==> src/rtl/cevero_mem_arbiter.sv <==
// rtl/cevero_mem_arbiter.sv - two-master req/gnt/rvalid arbiter sharing one memory slave
// Optional round-robin arbitration: define CEVERO_ARB_ROUND_ROBIN_EN (default: fixed priority, data wins).
module cevero_mem_arbiter #(
  parameter int ADDR_WIDTH      = 32,
  parameter int DATA_WIDTH      = 32,
  parameter int MAX_OUTSTANDING = 2
) (
  input  logic                    clk_i,
  input  logic                    rst_i,
  input  logic                    instr_req_i,
  output logic                    instr_gnt_o,
  output logic                    instr_rvalid_o,
  input  logic [ADDR_WIDTH-1:0]   instr_addr_i,
  output logic [DATA_WIDTH-1:0]   instr_rdata_o,
  input  logic                    data_req_i,
  output logic                    data_gnt_o,
  output logic                    data_rvalid_o,
  input  logic                    data_we_i,
  input  logic [DATA_WIDTH/8-1:0] data_be_i,
  input  logic [ADDR_WIDTH-1:0]   data_addr_i,
  input  logic [DATA_WIDTH-1:0]   data_wdata_i,
  output logic [DATA_WIDTH-1:0]   data_rdata_o,
  output logic                    mem_req_o,
  output logic                    mem_we_o,
  output logic [DATA_WIDTH/8-1:0] mem_be_o,
  output logic [ADDR_WIDTH-1:0]   mem_addr_o,
  output logic [DATA_WIDTH-1:0]   mem_wdata_o,
  input  logic                    mem_gnt_i,
  input  logic                    mem_rvalid_i,
  input  logic [DATA_WIDTH-1:0]   mem_rdata_i,
  output logic                    proto_err_o
);

  localparam int PTR_W = (MAX_OUTSTANDING > 1) ? $clog2(MAX_OUTSTANDING) : 1;
  localparam int CNT_W = $clog2(MAX_OUTSTANDING) + 1;

  localparam logic [1:0] IDLE   = 2'd0;
  localparam logic [1:0] LOCK_I = 2'd1;
  localparam logic [1:0] LOCK_D = 2'd2;

  logic [1:0]                 state, state_nxt;
  logic [MAX_OUTSTANDING-1:0] id_q;
  logic [PTR_W-1:0]           wr_ptr, rd_ptr;
  logic [CNT_W-1:0]           count;
  logic                       fifo_full, fifo_empty, allow, push, pop;
  logic                       sel_data, req_src, tie_data, head_id;

`ifdef CEVERO_ARB_ROUND_ROBIN_EN
  logic last_grant;
  assign tie_data = ~last_grant;

  always_ff @(posedge clk_i) begin
    if (rst_i)     last_grant <= 1'b0;
    else if (push) last_grant <= sel_data;
  end
`else
  assign tie_data = 1'b1;
`endif

  function automatic logic [PTR_W-1:0] ptr_inc(input logic [PTR_W-1:0] p);
    return (p == PTR_W'(MAX_OUTSTANDING - 1)) ? '0 : p + 1'b1;
  endfunction

  assign fifo_full  = (count == CNT_W'(MAX_OUTSTANDING));
  assign fifo_empty = (count == '0);
  assign head_id    = id_q[rd_ptr];
  assign pop        = ~rst_i & mem_rvalid_i & ~fifo_empty;
  // A same-cycle pop frees the slot the new grant will occupy.
  assign allow      = ~fifo_full | pop;

  always_comb begin
    sel_data = 1'b0;
    req_src  = 1'b0;
    case (state)
      LOCK_I: begin sel_data = 1'b0; req_src = instr_req_i; end
      LOCK_D: begin sel_data = 1'b1; req_src = data_req_i;  end
      default: begin
        sel_data = data_req_i & (~instr_req_i | tie_data);
        req_src  = instr_req_i | data_req_i;
      end
    endcase
  end

  assign mem_req_o   = ~rst_i & req_src & allow;
  assign push        = mem_req_o & mem_gnt_i;
  assign mem_we_o    = sel_data & data_we_i;
  assign mem_be_o    = sel_data ? data_be_i : '1;
  assign mem_addr_o  = sel_data ? data_addr_i : instr_addr_i;
  assign mem_wdata_o = sel_data ? data_wdata_i : '0;

  assign instr_gnt_o    = push & ~sel_data;
  assign data_gnt_o     = push & sel_data;
  assign instr_rvalid_o = pop & ~head_id;
  assign data_rvalid_o  = pop & head_id;
  assign instr_rdata_o  = mem_rdata_i;
  assign data_rdata_o   = mem_rdata_i;

  always_comb begin
    state_nxt = state;
    case (state)
      IDLE:    if (mem_req_o & ~mem_gnt_i) state_nxt = sel_data ? LOCK_D : LOCK_I;
      LOCK_I:  if (~instr_req_i | push) state_nxt = IDLE;
      LOCK_D:  if (~data_req_i | push) state_nxt = IDLE;
      default: state_nxt = IDLE;
    endcase
  end

  always_ff @(posedge clk_i) begin
    if (rst_i) begin
      state       <= IDLE;
      id_q        <= '0;
      wr_ptr      <= '0;
      rd_ptr      <= '0;
      count       <= '0;
      proto_err_o <= 1'b0;
    end else begin
      state <= state_nxt;
      if (push) begin
        id_q[wr_ptr] <= sel_data;
        wr_ptr       <= ptr_inc(wr_ptr);
      end
      if (pop) rd_ptr <= ptr_inc(rd_ptr);
      case ({push, pop})
        2'b10:   count <= count + 1'b1;
        2'b01:   count <= count - 1'b1;
        default: count <= count;
      endcase
      if (mem_rvalid_i & fifo_empty) proto_err_o <= 1'b1;
    end
  end

endmodule

==> config.mk <==
export PLATFORM = ihp-sg13g2
export DESIGN_NAME = cevero_mem_arbiter
export DESIGN_NICKNAME = d
export VERILOG_FILES = /design/src/rtl/cevero_mem_arbiter.sv
export SDC_FILE = /design/constraint.sdc
export NUM_CORES = 1
export LEC_CHECK = 0
export ABC_AREA = 1
export ABC_CLOCK_PERIOD_IN_PS = 850
export BUFFER_PORTS_ARGS = -buffer_cell sg13g2_buf_1
export CAP_MARGIN = 20
export CELL_PAD_IN_SITES_DETAIL_PLACEMENT = 0
export CELL_PAD_IN_SITES_GLOBAL_PLACEMENT = 2
export CORE_MARGIN = 20
export CORE_UTILIZATION = 11
export DETAILED_ROUTE_END_ITERATION = 6
export PLACE_DENSITY = 0.8
export SYNTH_ARGS = -nofsm -noshare
export SYNTH_HDL_FRONTEND = slang
export SYNTH_SLANG_ARGS = --single-unit
==> constraint.sdc <==
create_clock -name clk_i -period 0.85 [get_ports clk_i]
set_input_delay 0.085 -clock clk_i [delete_from_list [all_inputs] [get_ports clk_i]]
set_output_delay 0.085 -clock clk_i [all_outputs]
set_load 0.02 [all_outputs]
# After elaboration in Yosys (flattened, before gate mapping)
# Index checks and enable logic that the tools add are counted.
# totals
ff_bits	9
elab_cells	68
input_bits	139
output_inout_bits	139
# classes
n_addsub	4
n_eq_ne	8
n_mux	18
magnitude_cmp	3
n_bitwise	24
reduce_logical	5
# op_table
operator	count
$mux 32	2
$and 1x1->1	12
$mux 2	4
$not 1->1	8
$eq 2x2->1 const B	3
$ne 2x2->1 const B	3
$pmux 2 s3	1
$mux 1	5
$eq 2x1->1 const B	2
$logic_not 2->1	2
$lt 1x2->1 const B	2
$mux 4	1
$or 1x1->1	4
$pmux 1 s2	2
$pmux 2 s2	1
$reduce_and 3->1	1
$add 1x1->1 const B	2
$add 2x1->2 const B	1
$bwmux 2	1
$reduce_bool 2->1	1
$sub 2x1->2 const B	1
$demux 1 s1	1
$ge 1x1->1 const B	1
$logic_and 1x1->1	1

# Logic depth before layout (Yosys ltp)
# Gate-level depths: netlist of the first run.
# logic_depth
depth_word	9
ltp_mapped	10
depth_no_buf	10

# Worst setup path after synthesis of the first run
# No wires, ideal clock.
# synth_path
path_kind	reg2reg
from	register state[0]
to	register id_q[0]
setup_ns	0.122
synth_period_minus_slack_ns	0.946
stages_incl_launch_ff	10
arrival_time_ns	0.824
slack_ns	-0.096
path_cell_list	dfrbpq_1 -> inv_4 -> nand2_2 -> nand2_2 -> nand2_2 -> nand3_1 -> buf_4 -> nor2_2 -> a22oi_1 -> nor2_1
# synth_via
elab_chain_cells	5
elab_cells_between_ends	8
# synth_lines
item	line	source
start: declaration	41	logic [1:0] state, state_nxt;
start signal: assignment	117	state <= state_nxt;
$eq 2x2->1 or $eq 2x1->1 (tied branches)	74	case (state)
$pmux 1 s2	74	
$and 1x1->1 (2 in series)	84	assign mem_req_o = ~rst_i & req_src & allow;
$and 1x1->1	85	assign push = mem_req_o & mem_gnt_i;
end signal: indexed assignment	119	id_q[wr_ptr] <= sel_data;
end: declaration	42	logic [MAX_OUTSTANDING-1:0] id_q;
# Several ways; a longest one is shown, not always the timed one.
# A chain may end at the register's enable or synchronous reset.

# Final worst setup path of the first run
# layout_path
from	register state[0]
to	output mem_addr_o[18]
# layout_via
elab_chain_cells	3
elab_cells_between_ends	4
# layout_lines
item	line	source
$eq 2x2->1 or $eq 2x1->1 (tied branches)	74	
$pmux 1 s2 (*)	74	
$mux 32 (*)	88	assign mem_addr_o = sel_data ? data_addr_i : instr_addr_i;
end: declaration	26	output logic [ADDR_WIDTH-1:0] mem_addr_o,
# Mark *: on every way between the ends. The rest lies on a longest branch, timed or not.

==> impl_metrics.py, run 1 <==
metrics = {
    "status": {
        "status": "finished, violations left",
        "failed_checks": "negative setup slack",
    },
    "floorplanning": {
        "dieWidth_microns": 193,
        "initial_utilization": 0.114,
        "die_h_microns": 193,
        "core_sq_um": 22400,
        "tap-cell-count": 0,
        "pin_count": 278,
        "design.die.area_sq_um": 37100,
        "rows": 39,
    },
    "logic_synthesis": {
        "syn_area_sq_um": 2560,
        "synth_mux_area_frac": 0.226,
        "synth_cell_types": 25,
        "synth_xor_area_frac": 0.00566,
        "synth_compound_area_frac": 0.0453,
        "ys_ff_latch": 9,
        "synth_flop_cell": "dfrbpq_1",
        "synth.most_common_cell": "buf_1",
        "synth_comb_area_leader": "simple AND/OR/NAND/NOR gates",
        "synth_area_per_cell_sq_um": 11.7,
        "synth-simple-area-share": 0.296,
        "ys_seq_area_frac": 0.172,
        "synth_top_cells_by_area": "mux2_1 (23%), buf_1 (18%), dfrbpq_1 (17%)",
        "yosysTopAreaCell": "mux2_1",
        "synth_common_cells": "buf_1 (64), nor2b_1 (33), mux2_1 (32)",
        "syn_inst": 220,
        "synth_top_area_frac": 0.226,
        "yosys_warnings": 1,
    },
    "clocking": {
        "cts_buffers": 3,
        "cts.sinks": 9,
        "clk_pin_slew_worst_paths_ns": 0.03,
        "clock_path_buffers": 2,
        "clk_latency_ns": 0.12,
        "htree_levels": 1,
        "cts_root_buf": "buf_8",
        "cts_tree": "built",
    },
    "global_routing": {
        "use_metal4": 0.00170,
        "grt_pass1_vias": 1947,
        "metal3_usage": 0.0553,
        "grt_max_degree": 9,
        "grtUsagemetal2": 0.110,
        "grt_antenna_before_repair": 0,
        "track_usage": 0.0401,
        "gr-total-overflow": 0,
        "busiest_layer": "Metal2",
        "grt_pass1_wl_microns": 16400,
    },
    "timing": {
        "fin_worst_skew_ns": 0.000520,
        "min_period_ns": 1.05,
        "drv_fanout": 0,
        "tns_ns": -11.69,
        "rsz0062_at_grt": "yes",
        "slew_violations": 0,
        "finalSetupViolations": 81,
        "slew_headroom": 0.924,
        "timing.final.hold_violations": 0,
        "whs_ns": 0.170,
        "fin_ws_ns": -0.198,
        "max_freq_mhz": 954,
        "tightest_slew_ns": 0.190,
        "period_share": 1.23,
    },
    "worst_setup_path": {
        "critPathMaxFanout": 8,
        "r2r_start": "state[0]$_SDFFE_PP0P_",
        "cp_slowest_cell": "dfrbpq_2",
        "cp.required_ns": 0.76,
        "startpoint": "state[0]$_SDFFE_PP0P_",
        "path_cells": "nand2_2, nand2_2, nand2_2, buf_8, buf_16, mux2_1, buf_8",
        "reg2reg_to": "count[0]$_SDFFE_PP0P_",
        "r2r_setup_slack_ns": -0.14,
        "cp-endpoint": "mem_addr_o[18]",
        "cp.arrival_ns": 0.96,
        "slowest_delay_ns": 0.21,
        "worstSetupEndpointType": "output pin",
        "cp-start-kind": "flop",
        "reg2reg_depth": 11,
        "crit_top_cell": "nand2_2",
        "worstSetupPathType": "flop to output pin",
    },
    "layout": {
        "syn2layout_area_growth_pct": 83.2,
        "num-nets-final": 531,
        "diodes": 0,
        "final_layout_size_suffix_gt1_frac": 0.345,
    },
    "routing": {
        "wl_per_cell_microns": 29.4,
        "viasPerCell": 4.54,
        "first_pass_iters": 4,
        "via_count": 1776,
        "routed_wl_microns": 11500,
        "post-route-drc-count": 0,
        "drt_iter0_drc": 61,
        "antenna_left": 0,
    },
    "place": {
        "globalplace.congestion": 0.616,
        "portBuffers": 181,
        "dp_hpwl_microns": 10400,
    },
    "power": {
        "cellPowerDensity_nw_per_um2": 613,
        "vdd_drop_max_mv": 9.92,
        "p_leak_nw": 1140,
    },
    "run": {
        "max_cap_violations": 0,
    },
    "hold_path": {
        "hp-class": "primary input to output pin",
    },
}
registers in the layout, summed over array words and instances, names as in the netlist:
register / cells
rd_ptr: 1
id_q: 2
state: 2
wr_ptr: 1
count: 2
proto_err_o: 1
kinds of logic after synthesis:
family | after synthesis
buffers and inverters | 82
AO/OA/AOI/OAI | 12
XOR/XNOR | 1
AND/OR/NAND/NOR | 83
other | 1
flip-flops | 9
multiplexers | 32
metrics by stage:
step | area [sq um] | worst slack (ns) | power, mW | instances | utilization
finish | 4700 | -0.198 | 2.88 | 391 | 0.209
global route | 4700 | -0.268 | 3.06 | 391 | 0.209
floorplan | 2640 | -0.0592 | 1.65 | 228 | -
detailed placement | 3800 | -0.135 | 2.07 | 371 | 0.170
global placement | 3800 | -0.104 | 2.05 | 371 | 0.170
CTS | 4580 | -0.208 | 2.84 | 389 | 0.204
how the worst min path moves through the flow:
stage,end,start,cells after the start,slack [ns]
finish,data_rdata_o[5],mem_rdata_i[5],0,0.17
floorplan,count[1]$_SDFFE_PP0P_,rst_i,1,0.13
CTS,data_rdata_o[21],mem_rdata_i[21],0,0.17
global route,instr_rdata_o[21],mem_rdata_i[21],0,0.17
global placement,data_rdata_o[21],mem_rdata_i[21],0,0.17
detailed placement,data_rdata_o[21],mem_rdata_i[21],0,0.17
cells in the final DEF (no fill, tap or decap), types with 3 or more instances in the layout:
cell type	netlist	final
a21oi_1	7	5
a21oi_2	1	3
buf_1	64	137
buf_16	0	5
buf_2	4	55
buf_8	2	36
dfrbpq_1	9	7
inv_1	6	5
inv_2	2	4
mux2_1	32	31
nand2_1	9	3
nand2_2	11	17
nand2b_1	5	5
nand3_1	9	9
nor2_1	6	4
nor2_2	4	6
nor2b_1	33	33
o21ai_1	3	3
tiehi	1	9
power by group:
part	internal, mW	switching, mW
Clock	0.263	0.119
Combinational	1.01	0.790
Sequential	0.670	0.0300
timing repair:
action | 4_1_cts | 5_1_grt
pin swaps | 9 | 5
endpoints found under the hold margin | 0 | 0
hold buffers | 0 | 0
gates resized for setup | 121 | 8
endpoints found under the setup margin | 81 | 82
setup buffers | 14 | 2
final cells by class:
class                   instances  area [sq um]
fillers                      1640         17700
clock buffers                   3          70.8
multi-input cells             128          1530
tie cells                       9          65.3
inverters                      10          72.6
repair buffers                231          2510
clock inverters                 1          5.44
flip-flops and latches          9           445
per-layer routing:
metal	wire length (microns)	share of wire	vias up
Metal1	-	-	982
Metal2	6910	0.60	762
Metal5	0	0	-
Metal4	145	0.013	0
Metal3	4460	0.39	32
worst max-delay path: cells and delay by family (launching register included):
family        cells  cell delay [ns]
mux               1             0.16
simple gates      3             0.18
buf+inv           3             0.28
flops             1             0.21
No activity file was read; power rests on OpenSTA's default activity.
==> run 2, diff against run 1 <==
--- a/config.mk
+++ b/config.mk
@@ -8,13 +8,14 @@
 export ABC_AREA = 1
 export ABC_CLOCK_PERIOD_IN_PS = 850
 export BUFFER_PORTS_ARGS = -buffer_cell sg13g2_buf_1
-export CAP_MARGIN = 20
+export CAP_MARGIN = 5
 export CELL_PAD_IN_SITES_DETAIL_PLACEMENT = 0
 export CELL_PAD_IN_SITES_GLOBAL_PLACEMENT = 2
 export CORE_MARGIN = 20
 export CORE_UTILIZATION = 11
 export DETAILED_ROUTE_END_ITERATION = 6
 export PLACE_DENSITY = 0.8
+export REMOVE_ABC_BUFFERS = 1
 export SYNTH_ARGS = -nofsm -noshare
 export SYNTH_HDL_FRONTEND = slang
 export SYNTH_SLANG_ARGS = --single-unit
==> run 2 against run 1 <==
The flow still finishes with violations (negative setup slack). Global-route usage up 0.75 points. Clock skew increased by 0.0011 ns. Final area fell by 7.8%. Clock power about the same. Hold slack about the same. Wire length is 22% higher. Critical endpoint is now mem_wdata_o[27]. Largest power group unchanged.
==> impl_metrics.py, run 2 (synthesis results as in run 1) <==
metrics = {
    "layout": {
        "regArea_sq_um": 445,
        "final_cell_mix": "buf_1 (130), buf_2 (74), mux2_1 (31)",
        "final.fill_count": 1655,
        "post-route-util": 0.193,
        "num-nets-final": 525,
        "final_common_cell": "buf_1",
        "reg_top3": "count (2), id_q (2), state (2)",
        "syn2layout_area_growth_pct": 68.9,
        "diodes": 0,
        "multiInputGateArea_sq_um": 1540,
        "fin_area_sq_um": 4330,
        "final_layout_size_suffix_gt1_frac": 0.369,
    },
    "global_routing": {
        "gr-total-overflow": 0,
        "grtUsagemetal2": 0.0910,
        "use_metal4": 0.00121,
        "grt_antenna_before_repair": 0,
        "grt_pass1_vias": 2039,
        "grt_pass1_wl_microns": 18300,
        "metal3_usage": 0.0778,
        "busiest_layer": "Metal2",
        "grt_max_degree": 9,
        "track_usage": 0.0476,
    },
    "clocking": {
        "cts.sinks": 9,
        "clk_latency_ns": 0.12,
        "clock_path_buffers": 2,
        "htree_levels": 1,
        "cts_root_buf": "buf_8",
        "cts_tree": "built",
        "cts_buffers": 3,
        "clk_pin_slew_worst_paths_ns": 0.03,
    },
    "power": {
        "power_mw": 2.68,
        "p_leak_nw": 1150,
        "cellPowerDensity_nw_per_um2": 618,
        "vdd_drop_max_mv": 3.82,
    },
    "worst_setup_path": {
        "cp-start-kind": "flop",
        "cp_slowest_cell": "dfrbpq_2",
        "cp.required_ns": 0.76,
        "critPathMaxFanout": 8,
        "slowest_delay_ns": 0.20,
        "path_delay_family": "buffers and inverters",
        "r2r_start": "state[1]$_SDFFE_PP0P_",
        "cp.arrival_ns": 0.96,
        "crit_top_cell": "nand2_2",
        "startpoint": "state[1]$_SDFFE_PP0P_",
        "path_cells": "inv_2, nand2_2, nand2_2, nand2_2, buf_8, inv_4, buf_16, buf_8, nor2b_1, buf_2",
        "path_buf_inv": 6,
        "worstSetupPathType": "flop to output pin",
        "worstSetupEndpointType": "output pin",
    },
    "routing": {
        "routed_wl_microns": 14000,
        "routedLengthmetal2_microns": 6060,
        "viasPerCell": 4.95,
        "wl_metal4_microns": 174,
        "antenna_left": 0,
        "via_count": 1905,
        "post-route-drc-count": 0,
        "first_pass_iters": 4,
        "drt_iter0_drc": 59,
        "wl_per_cell_microns": 36.5,
        "metal3_wirelength_microns": 6230,
    },
    "floorplanning": {
        "dieWidth_microns": 193,
        "die_h_microns": 193,
        "tap-cell-count": 0,
        "rows": 39,
        "core_sq_um": 22400,
        "initial_utilization": 0.114,
        "pin_count": 278,
        "design.die.area_sq_um": 37100,
    },
    "place": {
        "globalplace.congestion": 0.605,
        "dp_hpwl_microns": 12800,
        "dpl_cell_area_sq_um": 3750,
        "portBuffers": 181,
    },
    "timing": {
        "min_period_ns": 1.05,
        "slew_headroom": 0.928,
        "tns_ns": -12.74,
        "finalSetupViolations": 80,
        "timing.final.hold_violations": 0,
        "period_share": 1.23,
        "fin_ws_ns": -0.197,
        "rsz0062_at_grt": "yes",
        "max_freq_mhz": 955,
        "tightest_slew_ns": 0.181,
        "slew_violations": 0,
        "fin_worst_skew_ns": 0.00159,
        "drv_fanout": 0,
    },
    "hold_path": {
        "min-delay-start": "mem_rdata_i[8]",
        "hp-class": "primary input to output pin",
    },
    "run": {
        "max_cap_violations": 0,
    },
    "status": {
        "status": "finished, violations left",
        "failed_checks": "negative setup slack",
    },
}
==> run 2: cell types whose count changed in the layout (fill, tap and decap cells not counted), sizes merged <==
cell,previous run,this run
buf,234,228
==> run 2: worst register-to-register path: stages (launching register included) <==
cell and delay (ns):
dfrbpq_2 0.20, inv_2 0.04, nand2_2 0.03, nand2_2 0.06, buf_1 0.08, nand2_2 0.04
buf_2 0.08, nand2_2 0.05, nor2_2 0.09, nand2_2 0.09, nand2_2 0.05, nand2_2 0.05
a21oi_2 0.06
==> run 2: where the power goes <==
part	total [mW]	internal (mW)	switching, mW
registers	0.697	0.670	0.0276
clock network	0.386	0.263	0.121
logic	1.59	0.836	0.758
==> run 2: what timing repair did <==
item,in CTS,in global routing
endpoints found under the setup margin,81,82
gates resized for setup,107,18
setup buffers,9,1
hold endpoints to repair,0,0
pin swaps,8,5
hold buffers,0,0
==> run 2: cell type report <==
type / instances / share of cell area
inverters: 10 / 0.0180
repair buffers: 225 / 0.490
clock inverters: 1 / 0.00126
multi-input cells: 128 / 0.356
flip-flops and latches: 9 / 0.103
clock buffers: 3 / 0.0163
tie cells: 9 / 0.0151
==> run 2: worst paths after layout <==
kind,to,slack (ns),depth (start not counted)
min,instr_rdata_o[8],0.17,0
max reg2reg,count[1]$_SDFFE_PP0P_,-0.18,12
max,mem_wdata_o[27],-0.20,10
min reg2reg,proto_err_o$_SDFFE_PP0P_,0.28,2
==> run 2: stage by stage <==
step | worst slack, ns | hold WS [ns] | cells
after global placement | -0.187 | 0.170 | 372
after floorplan | -0.957 | 0.135 | 156
after global routing | -0.270 | 0.170 | 385
after detailed placement | -0.201 | 0.170 | 372
final | -0.197 | 0.170 | 385
after CTS | -0.218 | 0.170 | 385
==> run 2: metal layers <==
metal / up-vias / part of all wire
Metal4: 40 / 0.012
Metal5: - / 0.11
Metal3: 53 / 0.44
Metal2: 841 / 0.43
Metal1: 971 / -
==> run 3, diff against run 2 <==
--- a/config.mk
+++ b/config.mk
@@ -11,11 +11,13 @@
 export CAP_MARGIN = 5
 export CELL_PAD_IN_SITES_DETAIL_PLACEMENT = 0
 export CELL_PAD_IN_SITES_GLOBAL_PLACEMENT = 2
+export CORE_ASPECT_RATIO = 0.5
 export CORE_MARGIN = 20
 export CORE_UTILIZATION = 11
 export DETAILED_ROUTE_END_ITERATION = 6
 export PLACE_DENSITY = 0.8
 export REMOVE_ABC_BUFFERS = 1
+export SLEW_MARGIN = 10
 export SYNTH_ARGS = -nofsm -noshare
 export SYNTH_HDL_FRONTEND = slang
 export SYNTH_SLANG_ARGS = --single-unit
==> run 3 against run 2 <==
The flow still finishes with violations (negative setup slack). Global-route usage up 0.51 points. Largest power group unchanged. Combinational power up 9%. Sequential power is 1% higher.
==> impl_metrics.py, run 3 (synthesis results as in run 1) <==
metrics = {
    "place": {
        "dp_hpwl_microns": 14500,
        "globalplace.congestion": 0.562,
        "portBuffers": 181,
    },
    "clocking": {
        "clk_pin_slew_worst_paths_ns": 0.03,
        "cts_root_buf": "buf_8",
        "cts_tree": "built",
        "cts_buffers": 3,
        "hold_buffers": 0,
        "clock_path_buffers": 2,
        "clk_latency_ns": 0.12,
        "cts.sinks": 9,
        "htree_levels": 1,
    },
    "floorplanning": {
        "rows": 27,
        "design.die.area_sq_um": 37900,
        "core_sq_um": 22000,
        "pin_count": 278,
        "dieWidth_microns": 256,
        "initial_utilization": 0.117,
        "tap-cell-count": 0,
        "die_h_microns": 148,
    },
    "power": {
        "power_mw": 2.82,
        "cellPowerDensity_nw_per_um2": 617,
        "p_leak_nw": 1120,
        "vdd_drop_max_mv": 8.95,
    },
    "global_routing": {
        "gr-total-overflow": 0,
        "track_usage": 0.0527,
        "grt_pass1_wl_microns": 20600,
        "grt_antenna_before_repair": 0,
        "grt_pass1_vias": 2152,
        "grt_max_degree": 9,
    },
    "layout": {
        "final.fill_count": 1617,
        "post-route-util": 0.208,
        "syn2layout_area_growth_pct": 78.1,
        "reg_top3": "count (2), id_q (2), state (2)",
        "multiInputGateArea_sq_um": 1520,
        "num-nets-final": 526,
        "regArea_sq_um": 446,
        "final_layout_size_suffix_gt1_frac": 0.358,
        "final_cell_mix": "buf_1 (130), buf_2 (62), mux2_1 (32)",
        "diodes": 0,
        "final_common_cell": "buf_1",
    },
    "worst_setup_path": {
        "cp-start-kind": "flop",
        "cp.arrival_ns": 0.95,
        "critPathMaxFanout": 8,
        "cp.required_ns": 0.76,
        "worstSetupPathType": "flop to output pin",
        "worstSetupEndpointType": "output pin",
    },
    "routing": {
        "viasPerCell": 5.21,
        "wl_per_cell_microns": 41.3,
        "antenna_left": 0,
        "drt_iter0_drc": 136,
        "first_pass_iters": 4,
        "via_count": 2010,
        "routed_wl_microns": 15900,
        "post-route-drc-count": 0,
    },
    "timing": {
        "timing.final.hold_violations": 0,
        "max_freq_mhz": 963,
        "min_period_ns": 1.04,
        "fin_ws_ns": -0.188,
        "rsz0062_at_grt": "yes",
        "tightest_slew_ns": 0.190,
        "finalSetupViolations": 80,
        "fin_worst_skew_ns": 0.00142,
        "slew_headroom": 0.924,
        "drv_fanout": 0,
        "whs_ns": 0.170,
        "period_share": 1.22,
        "slew_violations": 0,
    },
    "status": {
        "failed_checks": "negative setup slack",
        "status": "finished, violations left",
    },
    "hold_path": {
        "hp-class": "primary input to output pin",
    },
    "run": {
        "max_cap_violations": 0,
    },
}
## run 3: changes by cell type in the layout (fill, tap and decap cells not counted), moves of 2 or more
cell	change
buf_2	-12
buf_8	+9
nor2b_1	+4
nor2b_2	-4
buf_16	+3
nor3_1	+2
nor3_2	-2
## run 3: path summary, 6_finish.rpt
check / from / endpoint / slack, ns / depth (start not counted)
hold / removal: mem_rdata_i[16] / data_rdata_o[16] / 0.17 / 0
hold reg to reg: proto_err_o$_SDFFE_PP0P_ / proto_err_o$_SDFFE_PP0P_ / 0.28 / 2
setup / recovery: state[1]$_SDFFE_PP0P_ / mem_addr_o[15] / -0.19 / 8
setup reg to reg: state[1]$_SDFFE_PP0P_ / id_q[0]$_SDFFE_PP0P_ / -0.18 / 12
## run 3: final cells by class
cell class / instances / area share
Clock inverter: 1 / 0.00119
Multi-Input combinational cell: 128 / 0.332
Timing Repair Buffer: 226 / 0.521
Tie cell: 9 / 0.0143
Clock buffer: 3 / 0.0155
Sequential cell: 9 / 0.0978
Inverter: 10 / 0.0187
## run 3: report_power, final
part	switching, mW	total [mW]	internal (mW)
Clock	0.119	0.383	0.263
Sequential	0.0330	0.705	0.672
Combinational	0.780	1.73	0.947
## run 3: critical path, cell delays in order, from the launching register on
cell,delay (ns)
dfrbpq_2,0.19
inv_2,0.03
nand2_2,0.04
nand2_2,0.04
nand2_2,0.08
buf_8,0.11
buf_16,0.08
mux2_1,0.16
buf_8,0.09
## run 3: timing repair
action / 4_1_cts / 5_1_grt
setup buffers: 10 / 4
pin swaps: 8 / 4
resized for setup: 108 / 32
endpoints found under the setup margin: 81 / 82
## run 3: per-layer routing
| metal | vias to the layer above | track usage | routed length (microns) |
|---|---|---|---|
| Metal3 | 54 | 0.0747 | 5820 |
| Metal5 | - | 0.0221 | 1750 |
| Metal1 | 970 | - | - |
| Metal4 | 29 | 0 | 81 |
| Metal2 | 957 | 0.116 | 8270 |
## run 3: metrics by stage
stage	setup slack (ns)	cell area [sq um]	TNS, ns	std cells
4_1_cts	-0.216	4260	-12.88	383
6_report	-0.188	4570	-11.75	386
3_3_place_gp	-0.117	3720	-6.08	371
2_1_floorplan	-0.957	2040	-40.62	156
3_5_place_dp	-0.140	3720	-6.90	371
5_1_grt	-0.275	4570	-17.67	386
